<file path="src/rtl/lb_pkg.sv">
// Shared types and defaults for the line buffer controller: FSM encoding,
// coordinate width and the window border test.
package lb_pkg;

    localparam int COORD_W = 11;
    localparam int FLUSH_W = 12;

    localparam int DEFAULT_PIC_WIDTH  = 250;
    localparam int DEFAULT_PIC_HEIGHT = 250;
    localparam int DEFAULT_RADIUS     = 2;

    typedef logic [COORD_W-1:0] coord_t;

    typedef enum logic [2:0] {
        ST_IDLE      = 3'd0,
        ST_FIFO_RST  = 3'd1,
        ST_WAIT_BUSY = 3'd2,
        ST_RUN       = 3'd3,
        ST_FLUSH     = 3'd4,
        ST_DONE      = 3'd5
    } state_t;

    // True when the window centre is closer than rad to any frame edge.
    function automatic logic is_border(input coord_t row,
                                       input coord_t col,
                                       input coord_t rad,
                                       input coord_t row_hi,
                                       input coord_t col_hi);
        return (row < rad) || (row >= row_hi) || (col < rad) || (col >= col_hi);
    endfunction

endpackage

</file>
<file path="src/rtl/pix_pos_cnt.sv">
// Column/row position counter: column wraps at PIC_WIDTH-1, row advances on
// each wrap. Used for both the input and the window (output) position.
module pix_pos_cnt
    import lb_pkg::*;
#(
    parameter int PIC_WIDTH = DEFAULT_PIC_WIDTH
) (
    input  logic               clk,
    input  logic               rst_n,
    input  logic               clr_i,
    input  logic               inc_i,
    output logic [COORD_W-1:0] col_o,
    output logic [COORD_W-1:0] row_o
);

    localparam coord_t COL_LAST = coord_t'(PIC_WIDTH - 1);

    coord_t col_q, col_d;
    coord_t row_q, row_d;

    always_comb begin
        // NOTE: defaults first so every path assigns every output -- no latch.
        col_d = col_q;
        row_d = row_q;
        if (clr_i) begin
            col_d = '0;
            row_d = '0;
        end else if (inc_i) begin
            if (col_q == COL_LAST) begin
                col_d = '0;
                row_d = row_q + coord_t'(1);
            end else begin
                col_d = col_q + coord_t'(1);
            end
        end
    end

    always_ff @(posedge clk or negedge rst_n) begin
        if (!rst_n) begin
            col_q <= '0;
            row_q <= '0;
        end else begin
            // NOTE: non-blocking so all flops update together on the edge.
            col_q <= col_d;
            row_q <= row_d;
        end
    end

    assign col_o = col_q;
    assign row_o = row_q;

endmodule

</file>
<file path="src/rtl/line_buffer_ctrl.sv">
// Frame sequencer between a pixel source and a 5x5 line buffer: resets the
// FIFOs, gates pixel acceptance, flushes the last RADIUS lines, and tracks the
// window centre coordinate and border flag.
module line_buffer_ctrl
    import lb_pkg::*;
#(
    parameter int PIC_WIDTH  = DEFAULT_PIC_WIDTH,
    parameter int PIC_HEIGHT = DEFAULT_PIC_HEIGHT,
    parameter int RST_CYCLES = 8,
    parameter int RADIUS     = DEFAULT_RADIUS
) (
    input  logic        clk,
    input  logic        rst_n,
    input  logic        frame_start,
    input  logic        valid_in,
    output logic        ready,
    input  logic        fifo_rst_busy,
    output logic        rst_fifo,
    output logic        lb_valid,
    output logic        rd_en_all,
    output logic        win_valid,
    output logic [10:0] win_row,
    output logic [10:0] win_col,
    output logic        win_border,
    output logic        busy,
    output logic        frame_done
);

    localparam coord_t COL_LAST = coord_t'(PIC_WIDTH - 1);
    localparam coord_t ROW_LAST = coord_t'(PIC_HEIGHT - 1);
    localparam coord_t RAD_C    = coord_t'(RADIUS);
    localparam coord_t ROW_HI   = coord_t'(PIC_HEIGHT - RADIUS);
    localparam coord_t COL_HI   = coord_t'(PIC_WIDTH - RADIUS);

    localparam logic [FLUSH_W-1:0] FLUSH_LAST = FLUSH_W'(RADIUS * PIC_WIDTH - 1);
    localparam logic [7:0]         RST_LAST   = 8'(RST_CYCLES - 1);

    state_t               state_q;
    logic [7:0]           rst_cnt_q;
    logic [FLUSH_W-1:0]   flush_cnt_q;
    logic                 rst_fifo_q;
    logic                 ready_q;
    logic                 rd_en_all_q;
    logic                 busy_q;
    logic                 frame_done_q;

    logic                 win_valid_q;
    coord_t               win_row_q;
    coord_t               win_col_q;
    logic                 win_border_q;

    coord_t               in_col, in_row;
    coord_t               out_col, out_row;

    logic                 accept;
    logic                 frame_go;
    logic                 in_last;
    logic                 tick;

    assign accept   = valid_in && ready_q;
    assign frame_go = (state_q == ST_IDLE) && frame_start;
    assign in_last  = accept && (in_row == ROW_LAST) && (in_col == COL_LAST);

    // The first RADIUS lines only prime the buffer; every flush cycle then
    // releases one of the centres still held back, so a frame yields W*H ticks.
    assign tick = (accept && (in_row >= RAD_C)) || rd_en_all_q;

    pix_pos_cnt #(
        .PIC_WIDTH(PIC_WIDTH)
    ) u_in_pos (
        .clk   (clk),
        .rst_n (rst_n),
        .clr_i (frame_go),
        .inc_i (accept),
        .col_o (in_col),
        .row_o (in_row)
    );

    pix_pos_cnt #(
        .PIC_WIDTH(PIC_WIDTH)
    ) u_out_pos (
        .clk   (clk),
        .rst_n (rst_n),
        .clr_i (frame_go),
        .inc_i (tick),
        .col_o (out_col),
        .row_o (out_row)
    );

    always_ff @(posedge clk or negedge rst_n) begin
        if (!rst_n) begin
            state_q      <= ST_IDLE;
            rst_cnt_q    <= '0;
            flush_cnt_q  <= '0;
            rst_fifo_q   <= 1'b1;
            ready_q      <= 1'b0;
            rd_en_all_q  <= 1'b0;
            busy_q       <= 1'b0;
            frame_done_q <= 1'b0;
        end else begin
            frame_done_q <= 1'b0;
            case (state_q)
                ST_IDLE: begin
                    if (frame_start) begin
                        state_q    <= ST_FIFO_RST;
                        rst_cnt_q  <= '0;
                        rst_fifo_q <= 1'b0;
                        busy_q     <= 1'b1;
                    end
                end
                ST_FIFO_RST: begin
                    if (rst_cnt_q == RST_LAST) begin
                        state_q    <= ST_WAIT_BUSY;
                        rst_fifo_q <= 1'b1;
                    end else begin
                        rst_cnt_q  <= rst_cnt_q + 8'd1;
                    end
                end
                ST_WAIT_BUSY: begin
                    if (!fifo_rst_busy) begin
                        state_q <= ST_RUN;
                        ready_q <= 1'b1;
                    end
                end
                ST_RUN: begin
                    if (in_last) begin
                        state_q     <= ST_FLUSH;
                        ready_q     <= 1'b0;
                        rd_en_all_q <= 1'b1;
                        flush_cnt_q <= '0;
                    end
                end
                ST_FLUSH: begin
                    if (flush_cnt_q == FLUSH_LAST) begin
                        state_q      <= ST_DONE;
                        rd_en_all_q  <= 1'b0;
                        frame_done_q <= 1'b1;
                    end else begin
                        flush_cnt_q  <= flush_cnt_q + FLUSH_W'(1);
                    end
                end
                ST_DONE: begin
                    state_q <= ST_IDLE;
                    busy_q  <= 1'b0;
                end
                default: begin
                    state_q     <= ST_IDLE;
                    rst_fifo_q  <= 1'b1;
                    ready_q     <= 1'b0;
                    rd_en_all_q <= 1'b0;
                    busy_q      <= 1'b0;
                end
            endcase
        end
    end

    // Window outputs trail the tick by one cycle to match the FIFO read latency.
    always_ff @(posedge clk or negedge rst_n) begin
        if (!rst_n) begin
            win_valid_q  <= 1'b0;
            win_row_q    <= '0;
            win_col_q    <= '0;
            win_border_q <= 1'b0;
        end else begin
            win_valid_q <= tick;
            if (tick) begin
                win_row_q    <= out_row;
                win_col_q    <= out_col;
                win_border_q <= is_border(out_row, out_col, RAD_C, ROW_HI, COL_HI);
            end
        end
    end

    assign ready      = ready_q;
    assign lb_valid   = accept;
    assign rst_fifo   = rst_fifo_q;
    assign rd_en_all  = rd_en_all_q;
    assign busy       = busy_q;
    assign frame_done = frame_done_q;
    assign win_valid  = win_valid_q;
    assign win_row    = win_row_q;
    assign win_col    = win_col_q;
    assign win_border = win_border_q;

endmodule

</file>
<file path="config.mk">
export PLATFORM = asap7
export DESIGN_NAME = line_buffer_ctrl
export DESIGN_NICKNAME = d
export VERILOG_FILES = /design/src/rtl/lb_pkg.sv /design/src/rtl/pix_pos_cnt.sv /design/src/rtl/line_buffer_ctrl.sv
export SDC_FILE = /design/constraint.sdc
export NUM_CORES = 1
export LEC_CHECK = 0
export BUFFER_PORTS_ARGS = -buffer_cell BUFx2_ASAP7_75t_R
export CAP_MARGIN = 20
export CORE_AREA = 1.2 1.2 12.6 13.9
export CORNER = BC
export CTS_CLUSTER_SIZE = 40
export DETAILED_ROUTE_END_ITERATION = 8
export DIE_AREA = 0 0 13.8 15.1
export PLACE_DENSITY = 0.83
export SLEW_MARGIN = 5
export SYNTH_ARGS = -nofsm -noshare
export SYNTH_HDL_FRONTEND = slang
export SYNTH_SLANG_ARGS = --single-unit
</file>
<file path="constraint.sdc">
# times in ps, capacitances in fF
create_clock -name clk -period 620 [get_ports clk]
set_input_delay 93 -clock clk [delete_from_list [all_inputs] [get_ports clk]]
set_output_delay 93 -clock clk [all_outputs]
set_load 1 [all_outputs]
</file>
==> results of run 1 <==
[metal layers]
metal  up-vias  GRT usage
M1        1982          -
M2        2978     0.1761
M3         277     0.1706
M4          17    0.01841
M5           0    0.02155
M6           0          0
M7           -          0
[flip-flops by register name (all words and copies together), names as in the netlist, 3 cells and up]
register         flops
win_row             11
u_in_pos.col_o      11
u_out_pos.col_o     11
u_in_pos.row_o      11
state_q              3
rst_cnt_q            8
flush_cnt_q         12
u_out_pos.row_o     11
win_col             11
[report_power, final]
part	internal, mW	switching [mW]	total (mW)
clock	0.0618	0.0827	0.144
sequential	0.173	0.0157	0.189
combinational	0.0270	0.0260	0.0530
[cells by family (layout without fill, tap and decap cells)]
kind of cell	after synthesis	after routing	share of synthesized area
and+or+nand+nor	193	193	0.2335
other	1	96	0.0005627
DFF	96	96	0.4682
buffers and inverters	88	111	0.06547
AOI/OAI and AO/OA	141	141	0.2075
xor gates and xnor gates	12	12	0.02476
[path summary, 6_finish.rpt]
path	startpoint	to	slack [ps]	cells past startpoint
worst max-delay path	state_q[0]$_DFFE_PN0P_	u_out_pos.col_o[4]$_DFFE_PN0P_	309	6
worst min-delay path	win_col[0]$_DFFE_PN0P_	win_col[0]$_DFFE_PN0P_	41	1
worst max register to register	state_q[0]$_DFFE_PN0P_	u_out_pos.col_o[4]$_DFFE_PN0P_	309	6
worst min register to register	win_col[0]$_DFFE_PN0P_	win_col[0]$_DFFE_PN0P_	41	1
max in group asynchronous	rst_n	win_row[4]$_DFFE_PN0P_	456	2
min in group asynchronous	rst_n	flush_cnt_q[6]$_DFFE_PN0P_	76	1
[cells in the mapped netlist, drive strengths merged]
| library cell | n | area, sq um |
|---|---|---|
| AND2 | 24 | 2.216 |
| OA21 | 38 | 3.878 |
| OR5 | 11 | 1.283 |
| AO22 | 6 | 0.7873 |
| AO21 | 32 | 2.799 |
| AOI21 | 11 | 1.283 |
| OR2 | 15 | 1.312 |
| INV | 59 | 2.610 |
| OA211 | 9 | 1.050 |
| NOR2 | 16 | 1.400 |
| OA31 | 6 | 1.312 |
| OR4 | 19 | 1.939 |
| XOR2 | 8 | 1.283 |
| BUF | 29 | 2.479 |
| AOI211 | 4 | 0.6998 |
| NOR3 | 1 | 0.1604 |
| AND5 | 7 | 0.8165 |
| AO31 | 1 | 0.2333 |
| XNOR2 | 4 | 0.6415 |
| AND3 | 26 | 2.274 |
| NAND2 | 29 | 2.537 |
| OR3 | 34 | 2.974 |
| AO32 | 2 | 0.2333 |
| AND4 | 9 | 0.9185 |
| OAI21 | 31 | 3.616 |
| NAND3 | 2 | 0.3208 |
| AO211 | 1 | 0.2333 |
| DFFASRHQN | 96 | 36.39 |
| TIEHI | 1 | 0.04374 |
[cell type report]
| type | count | share of cell area |
|---|---|---|
| Clock buffer | 11 | 0.01597 |
| Clock inverter | 5 | 0.005043 |
| Timing Repair Buffer | 36 | 0.03261 |
| Multi-Input combinational cell | 346 | 0.4174 |
| Tie cell | 96 | 0.04841 |
| Tap cell | 92 | 0.03093 |
| Sequential cell | 96 | 0.4196 |
| Inverter | 59 | 0.03009 |
[per-stage QoR]
stage                     instances  setup WS (ps)  utilization
after global placement          724          287.4       0.6010
after global routing            741          301.7       0.6158
after detailed placement        724          282.9       0.6010
after floorplan                 626          369.5            -
final                           741          308.6       0.6158
after CTS                       740          289.1       0.6140
[worst max-delay path, stage by stage, from the launching register on]
cell,delay (ps)
DFFASRHQNx1_ASAP7_75t_R,72
NAND2x1_ASAP7_75t_R,33
OR3x1_ASAP7_75t_R,62
BUFx12f_ASAP7_75t_R,28
AND3x1_ASAP7_75t_R,47
OR2x2_ASAP7_75t_R,27
OA211x2_ASAP7_75t_R,20
==> results.md, run 1 <==
- The instance area after placement is 84.65 sq um.
- The number of warnings issued by yosys is 1.
- The worst-case IR drop observed on VDD is 0.001667 V.
- The startpoint kind of the worst setup timing path is a register.
- The setup TNS is 0 ps.
- The maximum clock frequency is 3212 MHz.
- The count of maximum capacitance violations is 0.
- After legalization and detailed placement, the total HPWL measured 952.7 um.
- The wire length on M3 is 708 um.
- On the final layout, the worst hold slack is 40.81 ps.
- The synthesized netlist occupies a cell area of 77.73 sq um.
- The number of search-and-repair iterations in the first detailed-routing pass is 3.
- The total count of max-transition violations in the final report came to 0.
- The initial cell density of the core is 0.5519.
- Buffers added to address setup during post-CTS repair amount to 0.
- Of the available clock period, the critical path in the final layout requires 0.5022.
- The global-route usage over all layers is 0.07957.
- Entering global routing, the biggest net connects 59 pins.
- The count of routing violations after the opening detailed-route iteration is 92.
- The library cells used most frequently in the layout, excluding fill and tap cells, are DFFASRHQNx1_ASAP7_75t_R (96), TIEHIx1_ASAP7_75t_R (96), INVx1_ASAP7_75t_R (58).
- The die outline width is 13.80 um.
- The total setup violations reported at the end of the flow is 0.
- The clock insertion delay at the later pin of the skew report is 50 ps.
- Setup repair after global routing left no endpoint under its margin.
- The worst clock skew is 3.539 ps.
- Overall power consumption after layout is estimated at 0.3865 mW.
- The share of the yosys chip area belonging to registers is 0.4682.
- Summed over all cells, the static leakage comes to 43.81 nW.
- The floorplan step set the die height to 15.10 um.
- The area taken by flip-flops and latches is 36.39 sq um.
- The number of H-tree levels is 3.
- The clock root buffer is BUFx4_ASAP7_75t_R.
- For the pin with the worst max-slew slack, the measured transition is 212.5 ps.
- The count of unique library cells instantiated by Yosys is 33.
- The number of filler instances in the final layout is 719.
- The core footprint is 140.8 sq um.
- The per-cell via count in the routed design is 7.090.
- After routing the design area is 86.74 sq um.
- The total power divided by cell area is 4456 nW/um^2.
- The count of buffers added on input and output ports is 34.
- STA puts the critical path data required time at 656 ps.
- Summing all multi-input logic gate instances after layout gives 36.20 sq um.
- In the final layout, the share of cells above drive strength 1 is 0.2450.
- The number of global-route vias before repair is 4859.
- For this block, the routed nets add up to 1334 um of wire.
- Synthesis handed over a netlist of 531 instances.
- The clock buffer count from CTS is 9.
- The repair_antennas step left the layout with diodes totalling 0.
- In this run, post-CTS repair resized a total of 0 instances.
- The hold buffer count at cts is 0.
- The mean instance size in the synthesized netlist is 0.1464 sq um.
- The first global-routing pass estimated 2228 um of wire.
- The clock period minus worst slack is 311.4 ps.
- The type of the most critical hold path is reg -> reg.
- The total DRC errors in the routed layout is 0.
- The register bit total from synthesis is 96.
- The highest layer used for signal routing is M5.
- The placer's final routability congestion estimate is 0.5340.
- The total number of nets in the final design is 649.
- Headroom to the max-slew limit came out at 0.3359.
- The count of standard-cell rows is 46.
- The area growth from synthesis to layout is 11.59%.
- The routed wire length per instance is 1.800 um.
- The top-level port count is 35.
- For the worst setup path, the data arrival time is 348 ps.
- The die area is 208.4 sq um.
- The total overflow left after global routing is 0.
- The TritonCTS clock tree is done.
- The path type of the worst setup path is reg -> reg.
- The top fanout value on the critical path is 25.
- In the final routing, the length of wire on M2 measures 495 um.
- The M4 layer wire length in the routed design is 109 um.
- The run finished with clean final reports.
- Counting along the longest clock path gives a buffer depth of 2.
- The endpoint class of the critical path is a register.
- The clock edge transition at the registers on the reported setup and hold paths is 22 ps.
- The overall via count from detail_route is 5254.
- The TritonCTS sink count is 96.
- In this run the remaining antenna-violating nets after routing total 0.
- The number of hold-slack violations in the final timing report is 0.
(Power assumes the default switching activity.)
==> inputs of run 2 (changes only) <==
ABC_AREA = 1   (was unset)
CORE_AREA = 1.2 1.2 13.3 14.7   (was 1.2 1.2 12.6 13.9)
DIE_AREA = 0 0 14.5 15.9   (was 0 0 13.8 15.1)
PLACE_DENSITY = 0.86   (was 0.83)
clock period = 260 ps   (was 620 ps; I/O delays follow)
==> run 2 against run 1 <==
  * Via count increased by 8.5%
  * Global-route usage about the same
  * Worst setup slack got worse by 280 ps
  * Sequential power increased by 130%
  * Count of clock-buffer cells in the layout increased by 2
  * Die area increased by 11%
  * Combinational power increased to 2.6 times the previous value
  * Cell count increased by 22%
  * Clock skew increased by 1.5 ps
  * Critical path type unchanged
  * Largest power group unchanged
  * Highest routed layer unchanged
==> results.md, run 2 <==
- The flow ran to the end, and the final reports show no timing, DRC or antenna violations.
- The number of flip-flops in the largest register is 12.
- After technology mapping, the gate count stands at 662.
- In the final layout, the share of cells above drive strength 1 is 0.1642.
- The placer's final routability congestion estimate is 0.5423.
- At the later pin of the worst-skew pair, clock insertion delay measures 50 ps.
- The clock root buffer is BUFx4_ASAP7_75t_R.
- The most instantiated library cell after synthesis is INVx1_ASAP7_75t_R.
- The relative contribution of combinational cells to total power is 0.154.
- Of all flip-flops after synthesis, the portion carrying an async set or reset was 1.000.
- The share of the yosys chip area belonging to registers is 0.4136.
- Summed over all layers, the global routing overflow is 0.
- The longest individual stage delay on the worst path is 65 ps.
- The area growth from synthesis to layout is 12.39%.
- The path class of the tightest hold or removal check is in -> reg.
- The H-tree was split into 3 levels.
- Power spread over the standard cell area amounts to 8987 nW/um^2.
- For the worst setup path, the data arrival time is 265 ps.
- The mapped cell area is 87.99 sq um.
- The quantity of I/O buffers inserted on ports is 34.
- The layer carrying the most global-route usage is M2.
- The synthesized design spends more area on one cell type than any other, namely DFFASRHQNx1_ASAP7_75t_R.
- Across the run, the number of max-cap violations was 0.
- The critical path's slowest cell is DFFASRHQNx1_ASAP7_75t_R.
- The worst-margin pin slew is 122.5 ps.
- For this run, global-route usage on M2 was measured as 0.1784.
- The tree built by TritonCTS fans out to 96 sinks.
- The post-route fraction of the period consumed by the critical path is 0.8840.
- Of the total power, the clock network draws 0.363.
- In this run, CTS created clock tree buffers numbering 9.
- The endpoint class of the critical path is a register.
- The required time of the critical path is 295 ps.
- After clock tree synthesis, the clock-pin slew on the worst setup and hold paths is 21 ps.
- The library cell used most frequently in the layout, excluding fill and tap cells, is INVx1_ASAP7_75t_R.
- Of the total power, the share spent switching nets is 0.3252.
- The per-cell via count in the routed design is 6.322.
- The endpoint of the worst-slack reg-to-reg timing path is u_out_pos.row_o[7]$_DFFE_PN0P_.
- Between clock sinks in the finished design, the worst skew comes to 5.005 ps.
- Setup repair after global routing left no endpoint under its margin.
- The share of total power dissipated in sequential elements is 0.483.
- The number of routed nets with antenna violations is 0.
- The floorplan step defined a die boundary enclosing 230.6 sq um.
- The number of search-and-repair iterations in the first detailed-routing pass is 4.
- The critical path goes through NOR2x2, AND3x2, INVx2, OAI21x1, INVx4, AOI21x1, NAND2x1, NAND2x1.
- For the worst flop-to-flop path, the logic depth is 8.
- The initialized floorplan defines 49 standard-cell rows.
- The global-route usage over all layers is 0.07931.
- The deepest clock path buffer count is 2.
- The power consumption is 0.8888 mW.
- The maximum vdd ir drop is 0.002606 V.
- Measured along the x axis, the die boundary spans 14.50 um.
- The worst setup path is launched from a register.
- In the global route stage, M3 resource usage came out at 0.1662.
- The number of hold-slack violations in the final timing report was 0.
- The total setup violations reported at the end of the flow is 0.
- During I/O placement, the number of pins put on the boundary was 35.
- The number of warnings issued by yosys is 1.
- The most used flip-flop cell after synthesis is DFFASRHQNx1_ASAP7_75t_R.
- The worst hold path begins at fifo_rst_busy.
- The number of antenna diodes in the final layout is 0.
- The final HPWL from detailed placement is 1087 um.
- The top fanout value on the critical path is 11.
- Leaving out fill and tap cells, the most frequent cells in the layout are INVx1_ASAP7_75t_R (100), NAND2x1_ASAP7_75t_R (97), DFFASRHQNx1_ASAP7_75t_R (96), TIEHIx1_ASAP7_75t_R (96), NOR2x1_ASAP7_75t_R (93).
- The hold path depth is 3.
- The overall via count from detail_route is 5702.
- The share of the synthesized area in the top cell type is 0.4136.
- In the final timing run, aggregate negative setup slack is 0 ps.
- The switching power is 0.2890 mW.
- In this run, synthesis produced a sequential element count of 96.
- In this design, the critical path's most frequently occurring cell is NAND2x1_ASAP7_75t_R.
- The static leakage is 54.92 nW.
- In this run the post-CTS setup repair buffer count came out at 0.
- Cell internal power was estimated by the tool at 0.5997 mW.
- TritonCTS built the clock tree.
- The worst hold path terminates at ready$_DFFE_PN0P_.
- The path type of the worst setup path is reg -> reg.
- The total count of max-transition violations in the final report is 0.
- The post-cts repair resize count is 0.
- From bottom edge to top edge, the die measures 15.90 um.
- The hold slack is 6.097 ps.
- The number of global-route vias before repair is 5381.
- The startpoint identified for the worst register-to-register timing path is u_out_pos.col_o[4]$_DFFE_PN0P_.
- The mean instance size in the synthesized netlist is 0.1329 sq um.
- After floorplanning, the core was sized to cover 159.3 sq um.
- The fraction of the core area covered by cells at the end of the flow is 0.6208.
- The routed wire length per instance is 1.570 um.
- The initial cell density of the core is 0.5523.
- The hold buffer count at cts is 0.
- The count of unique library cells instantiated by Yosys is 35.
- For this run, the top clock speed supported by timing is 4351 MHz.
- In the global route stage, M4 resource usage came out at 0.01335.
- The setup check on the worst reg-to-reg path leaves a slack of 30 ps.
- The total DRC errors in the routed layout is 0.
- The count of routing violations after the opening detailed-route iteration is 125.
- The maximum number of pins on one net before global-route repair is 38.
- In the synthesized netlist, the cells that appear most often are INVx1_ASAP7_75t_R (100), NAND2x1_ASAP7_75t_R (97), DFFASRHQNx1_ASAP7_75t_R (96).
- flush_cnt_q holds more flip-flops than any other register.
- In this run the tightest slew margin relative to its limit is 0.6172.
- The first global-routing pass estimated 2406 um of wire.
- By area the synthesized netlist is led by DFFASRHQNx1_ASAP7_75t_R (41%), NAND2x1_ASAP7_75t_R (9.6%), NOR2x1_ASAP7_75t_R (9.2%).
- In the final design database the tool counted 805 nets.
- The clock period minus worst slack is 229.8 ps.
- Summed over all layers, the routed wires come to 1416 um.
run 2: routing by layer:
metal  routed length [um]  vias up
M7                      0        -
M4                    111       33
M1                      -     2268
M3                    738      291
M6                      0        0
M5                     43        0
M2                    522     3110
run 2: area by class of cell:
cell class                 count  area, sq um
fill                         851        60.42
multi-input combinational    440        44.98
sequential                    96        36.39
inverter                     104        4.651
tie                           96        4.199
timing repair buffer          53        4.141
tap                           98        2.858
clock buffer                  13        1.516
clock inverter                 2       0.1604
run 2: how the worst max path moves through the flow:
stage                                         startpoint                               to  slack [ps]  cells after the start
after detailed placement          state_q[0]$_DFFE_PN0P_         rst_cnt_q[4]$_DFFE_PN0P_          35                      7
after floorplan           u_out_pos.col_o[3]$_DFFE_PN0P_  u_out_pos.row_o[10]$_DFFE_PN0P_          46                      9
after global routing              state_q[0]$_DFFE_PN0P_         rst_cnt_q[4]$_DFFE_PN0P_          21                      7
after CTS                         state_q[0]$_DFFE_PN0P_         rst_cnt_q[4]$_DFFE_PN0P_          31                      7
final                     u_out_pos.col_o[4]$_DFFE_PN0P_   u_out_pos.row_o[7]$_DFFE_PN0P_          30                      8
after global placement            state_q[0]$_DFFE_PN0P_         rst_cnt_q[4]$_DFFE_PN0P_          35                      7
run 2: cell families after synthesis:
family,Yosys count,synth area share
compound gates,135,0.1650
xor+xnor,17,0.03099
buf+inv,125,0.07473
flops,96,0.4136
other cells,1,0.0004971
simple gates,288,0.3152
run 2: worst max-delay path, delay by kind of cell, from the launching register on:
| kind | cells | cell delay [ps] |
|---|---|---|
| simple gates | 4 | 68 |
| flops | 1 | 65 |
| buf+inv | 2 | 18 |
| compound gates | 2 | 59 |
run 2: power by group through the flow:
stage / combinational [mW] / sequential [mW] / clock [mW]
global placement: 0.135 / 0.441 / 0
floorplan: 0.113 / 0.439 / 0
global route: 0.145 / 0.430 / 0.344
detailed placement: 0.137 / 0.442 / 0
finish: 0.137 / 0.429 / 0.323
CTS: 0.137 / 0.429 / 0.328
run 2: through the flow:
stage | std cells | setup slack, ps | area, sq um
2_1_floorplan | 757 | 46.45 | 92.15
3_3_place_gp | 887 | 35.40 | 97.22
3_5_place_dp | 887 | 34.68 | 97.22
4_1_cts | 902 | 30.95 | 98.90
5_1_grt | 902 | 21.14 | 98.90
6_report | 902 | 30.15 | 98.90
==> inputs of run 3 (changes only) <==
CAP_MARGIN = unset   (was 20)
CORE_AREA = 1.2 1.2 10.7 20.3   (was 1.2 1.2 13.3 14.7)
DIE_AREA = 0 0 11.9 21.5   (was 0 0 14.5 15.9)
PLACE_DENSITY = 0.79   (was 0.86)
==> run 3 against run 2 <==
  * Sequential share of layout area fell by 0.50 points
  * Sequential cell count unchanged
  * Via count increased by 0.26%
  * Cell count rose by 4.7%
  * Critical path depth did not move
  * Clock skew shrank 0.49 ps
  * Total power grew 0.61%
  * Combinational power barely moved
  * Utilization shrank 5.9 points
  * First-iteration DRC count grew 4.0%
  * Global-route usage shrank 0.50 points
  * Worst hold slack gained 1.2 ps
  * Largest cell class unchanged
==> results.md, run 3 (same netlist as run 2, synthesis figures left out) <==
- Setup repair after global routing left no endpoint under its margin.
- At the end of routability-driven placement, the weighted congestion stood at 0.5535.
- The count of nets left with antenna violations once routing finished came out at 0.
- The count of buffer and inverter cells on the critical path is 2.
- The total count of max-transition violations in the final report is 0.
- The type of the most critical hold path is in -> reg.
- The final HPWL from detailed placement is 1134 um.
- On the final layout, the worst clock skew is 4.512 ps.
- Broken down by cell family, the worst path's largest delay share belongs to simple AND/OR/NAND/NOR gates.
- The maximum vdd ir drop is 0.004558 V.
- The cell occurring most often along the worst timing path is NAND2x1_ASAP7_75t_R.
- With fillers left out, the area of the finished cells amounts to 100.3 sq um.
- STA classifies the critical path endpoint as a register.
- In this run the clock root is driven by a BUFx4_ASAP7_75t_R.
- The worst slew margin relative to its limit is 0.7125.
- The longest individual stage delay on the worst path is 63 ps.
- The critical path's slowest cell is DFFASRHQNx1_ASAP7_75t_R.
- The number of flip-flops in the largest register is 12.
- Max-cap violations in this run came to 0.
- For the pin with the worst max-slew slack, the measured transition is 92.01 ps.
- Adding up every negative setup slack in the final design gives 0 ps.
- On the final layout, the worst hold slack is 7.277 ps.
- The wire length on M3 is 803 um.
- Clock latency on the worst-skew pair, taken at its later pin, is 50 ps.
- The worst path in the final design needs a cycle of 226.2 ps, including I/O delays and setup.
- The number of global-route vias before repair was 5642.
- The initial utilization of the core area, before any placement, comes to 0.4927.
- The library cell used most frequently in the layout, excluding fill and tap cells, is INVx1_ASAP7_75t_R.
- The first detailed-routing pass ran for 4 iterations.
- TritonCTS built the clock tree.
- The startpoint kind of the worst setup timing path is a register.
- The die outline height is 21.50 um.
- The flow ran to the end, and the final reports show no timing, DRC or antenna violations.
- Dividing the final minimum period by the clock period gives 0.8699.
- In this run, the number of DRC markers left after iteration 0 of detailed routing was 130.
- The post-cts repair resize count is 0.
- The number of H-tree levels is 3.
- For this run, the post-layout net count is 804.
- Once layout is complete, the cells apart from fillers number 944.
- The overall via count from detail_route is 5717.
- The area of the multi-input gates is 44.98 sq um.
- Traced cell by cell, the critical path runs through NOR2x2, AND3x2, INVx2, OAI21x1, INVx4, AOI21x1, NAND2x1, NAND2x1.
- The critical path data arrival time is 262 ps.
- Counting the buffers created by CTS gives 9.
- The first global-routing pass estimated 2532 um of wire.
- In the routed design, unresolved DRC markers number 0.
- In the layout the commonest cells are INVx1_ASAP7_75t_R (100), NAND2x1_ASAP7_75t_R (97), DFFASRHQNx1_ASAP7_75t_R (96), TIEHIx1_ASAP7_75t_R (96), NOR2x1_ASAP7_75t_R (93).
- The M4 layer wire length in the routed design is 94 um.
- The required time of the critical path is 296 ps.
- In the final layout, the share of cells above drive strength 1 is 0.1642.
- The analysis attributes to cell leakage a power of 55.35 nW.
- The path type of the worst setup path is reg -> reg.
- Once placement finished, the instance area stood at 98.50 sq um.
- The number of placed instances with taps included is 927.
- The count of standard-cell rows is 70.
- The total power divided by cell area is 8919 nW/um^2.
- The routed design has 1486 um of wire.
- The register with the most flip-flops in the final layout is flush_cnt_q.
- The synthesis-to-layout area growth is 13.94%.
- The top-level port count is 35.
- In this run the worst path has a maximum fanout of 11.
- No sink is reached through more buffers than the 2 on the longest clock path.
- The clock edge transition at the registers on the reported setup and hold paths is 23 ps.
- The layout has 963 filler cells.
- The area taken by flip-flops and latches is 36.39 sq um.
- The number of antenna diodes is 0.
- Dividing the detail-routed wire length by the instance count gives 1.574 um.
- The routed length on M2 is 561 um.
- Setup violations remaining at the end of the flow were counted as 0.
- The die covers 255.9 sq um.
- For this run, the total global-route usage over all layers was measured as 0.07432.
- The maximum number of pins on one net before global-route repair is 42.
- The per-cell via count in the routed design is 6.056.
- The quantity of I/O buffers inserted on ports is 34.
- The maximum clock frequency is 4421 MHz.
- The TritonCTS sink count is 96.
- The total congestion overflow after global routing is 0.
- The core footprint is 178.6 sq um.
- The number of hold-slack violations in the final timing report was 0.
- The die outline width is 11.90 um.
run 3: worst reg2reg max path, stage by stage (launching register included):
cell and delay, ps:
DFFASRHQNx1_ASAP7_75t_R 63, NOR2x2_ASAP7_75t_R 14, AND3x2_ASAP7_75t_R 28, INVx2_ASAP7_75t_R 7, OAI21x1_ASAP7_75t_R 15, INVx4_ASAP7_75t_R 12, AOI21x1_ASAP7_75t_R 45, NAND2x1_ASAP7_75t_R 16
NAND2x1_ASAP7_75t_R 12
run 3: what timing repair did:
action	CTS	global route
hold endpoints to repair	15	0
setup buffers	0	0
hold buffers	1	0
run 3: layout make-up:
| type | count | share of cell area |
|---|---|---|
| multi-input combinational | 440 | 0.4487 |
| sequential | 96 | 0.3630 |
| inverter | 104 | 0.04639 |
| timing repair buffer | 52 | 0.04261 |
| tie | 96 | 0.04188 |
| tap | 140 | 0.04072 |
| clock buffer | 12 | 0.01338 |
| clock inverter | 4 | 0.003345 |
run 3: final timing paths:
| check | start | to | slack (ps) | cells past startpoint |
|---|---|---|---|---|
| worst max-delay path | u_out_pos.col_o[5]$_DFFE_PN0P_ | u_out_pos.row_o[5]$_DFFE_PN0P_ | 34 | 8 |
| worst min-delay path | fifo_rst_busy | ready$_DFFE_PN0P_ | 7 | 3 |
| worst max register to register | u_out_pos.col_o[5]$_DFFE_PN0P_ | u_out_pos.row_o[5]$_DFFE_PN0P_ | 34 | 8 |
| worst min register to register | busy$_DFFE_PN0P_ | busy$_DFFE_PN0P_ | 39 | 1 |
| max in group asynchronous | rst_n | u_out_pos.row_o[6]$_DFFE_PN0P_ | 182 | 3 |
| min in group asynchronous | rst_n | flush_cnt_q[6]$_DFFE_PN0P_ | 11 | 2 |
run 3: metrics by stage:
step	utilization	power, mW	setup WS [ps]
after global placement	0.5515	0.5758	41.69
final	0.5613	0.8942	33.82
after CTS	0.5613	0.8967	35.38
after floorplan	-	0.5529	46.45
after detailed placement	0.5515	0.5784	36.51
after global routing	0.5613	0.9204	22.12
run 3: metal layers:
metal | vias to the layer above | track usage | share of wire
M1 | 2267 | - | -
M2 | 3197 | 0.1687 | 0.38
M3 | 227 | 0.1599 | 0.54
M4 | 26 | 0.01337 | 0.063
M5 | 0 | 0.01794 | 0.017
M6 | 0 | 0 | 0
M7 | - | 0 | 0
run 3: power breakdown:
part	internal, mW	switching, mW
logic	0.0488	0.0884
clock network	0.132	0.195
registers	0.406	0.0231
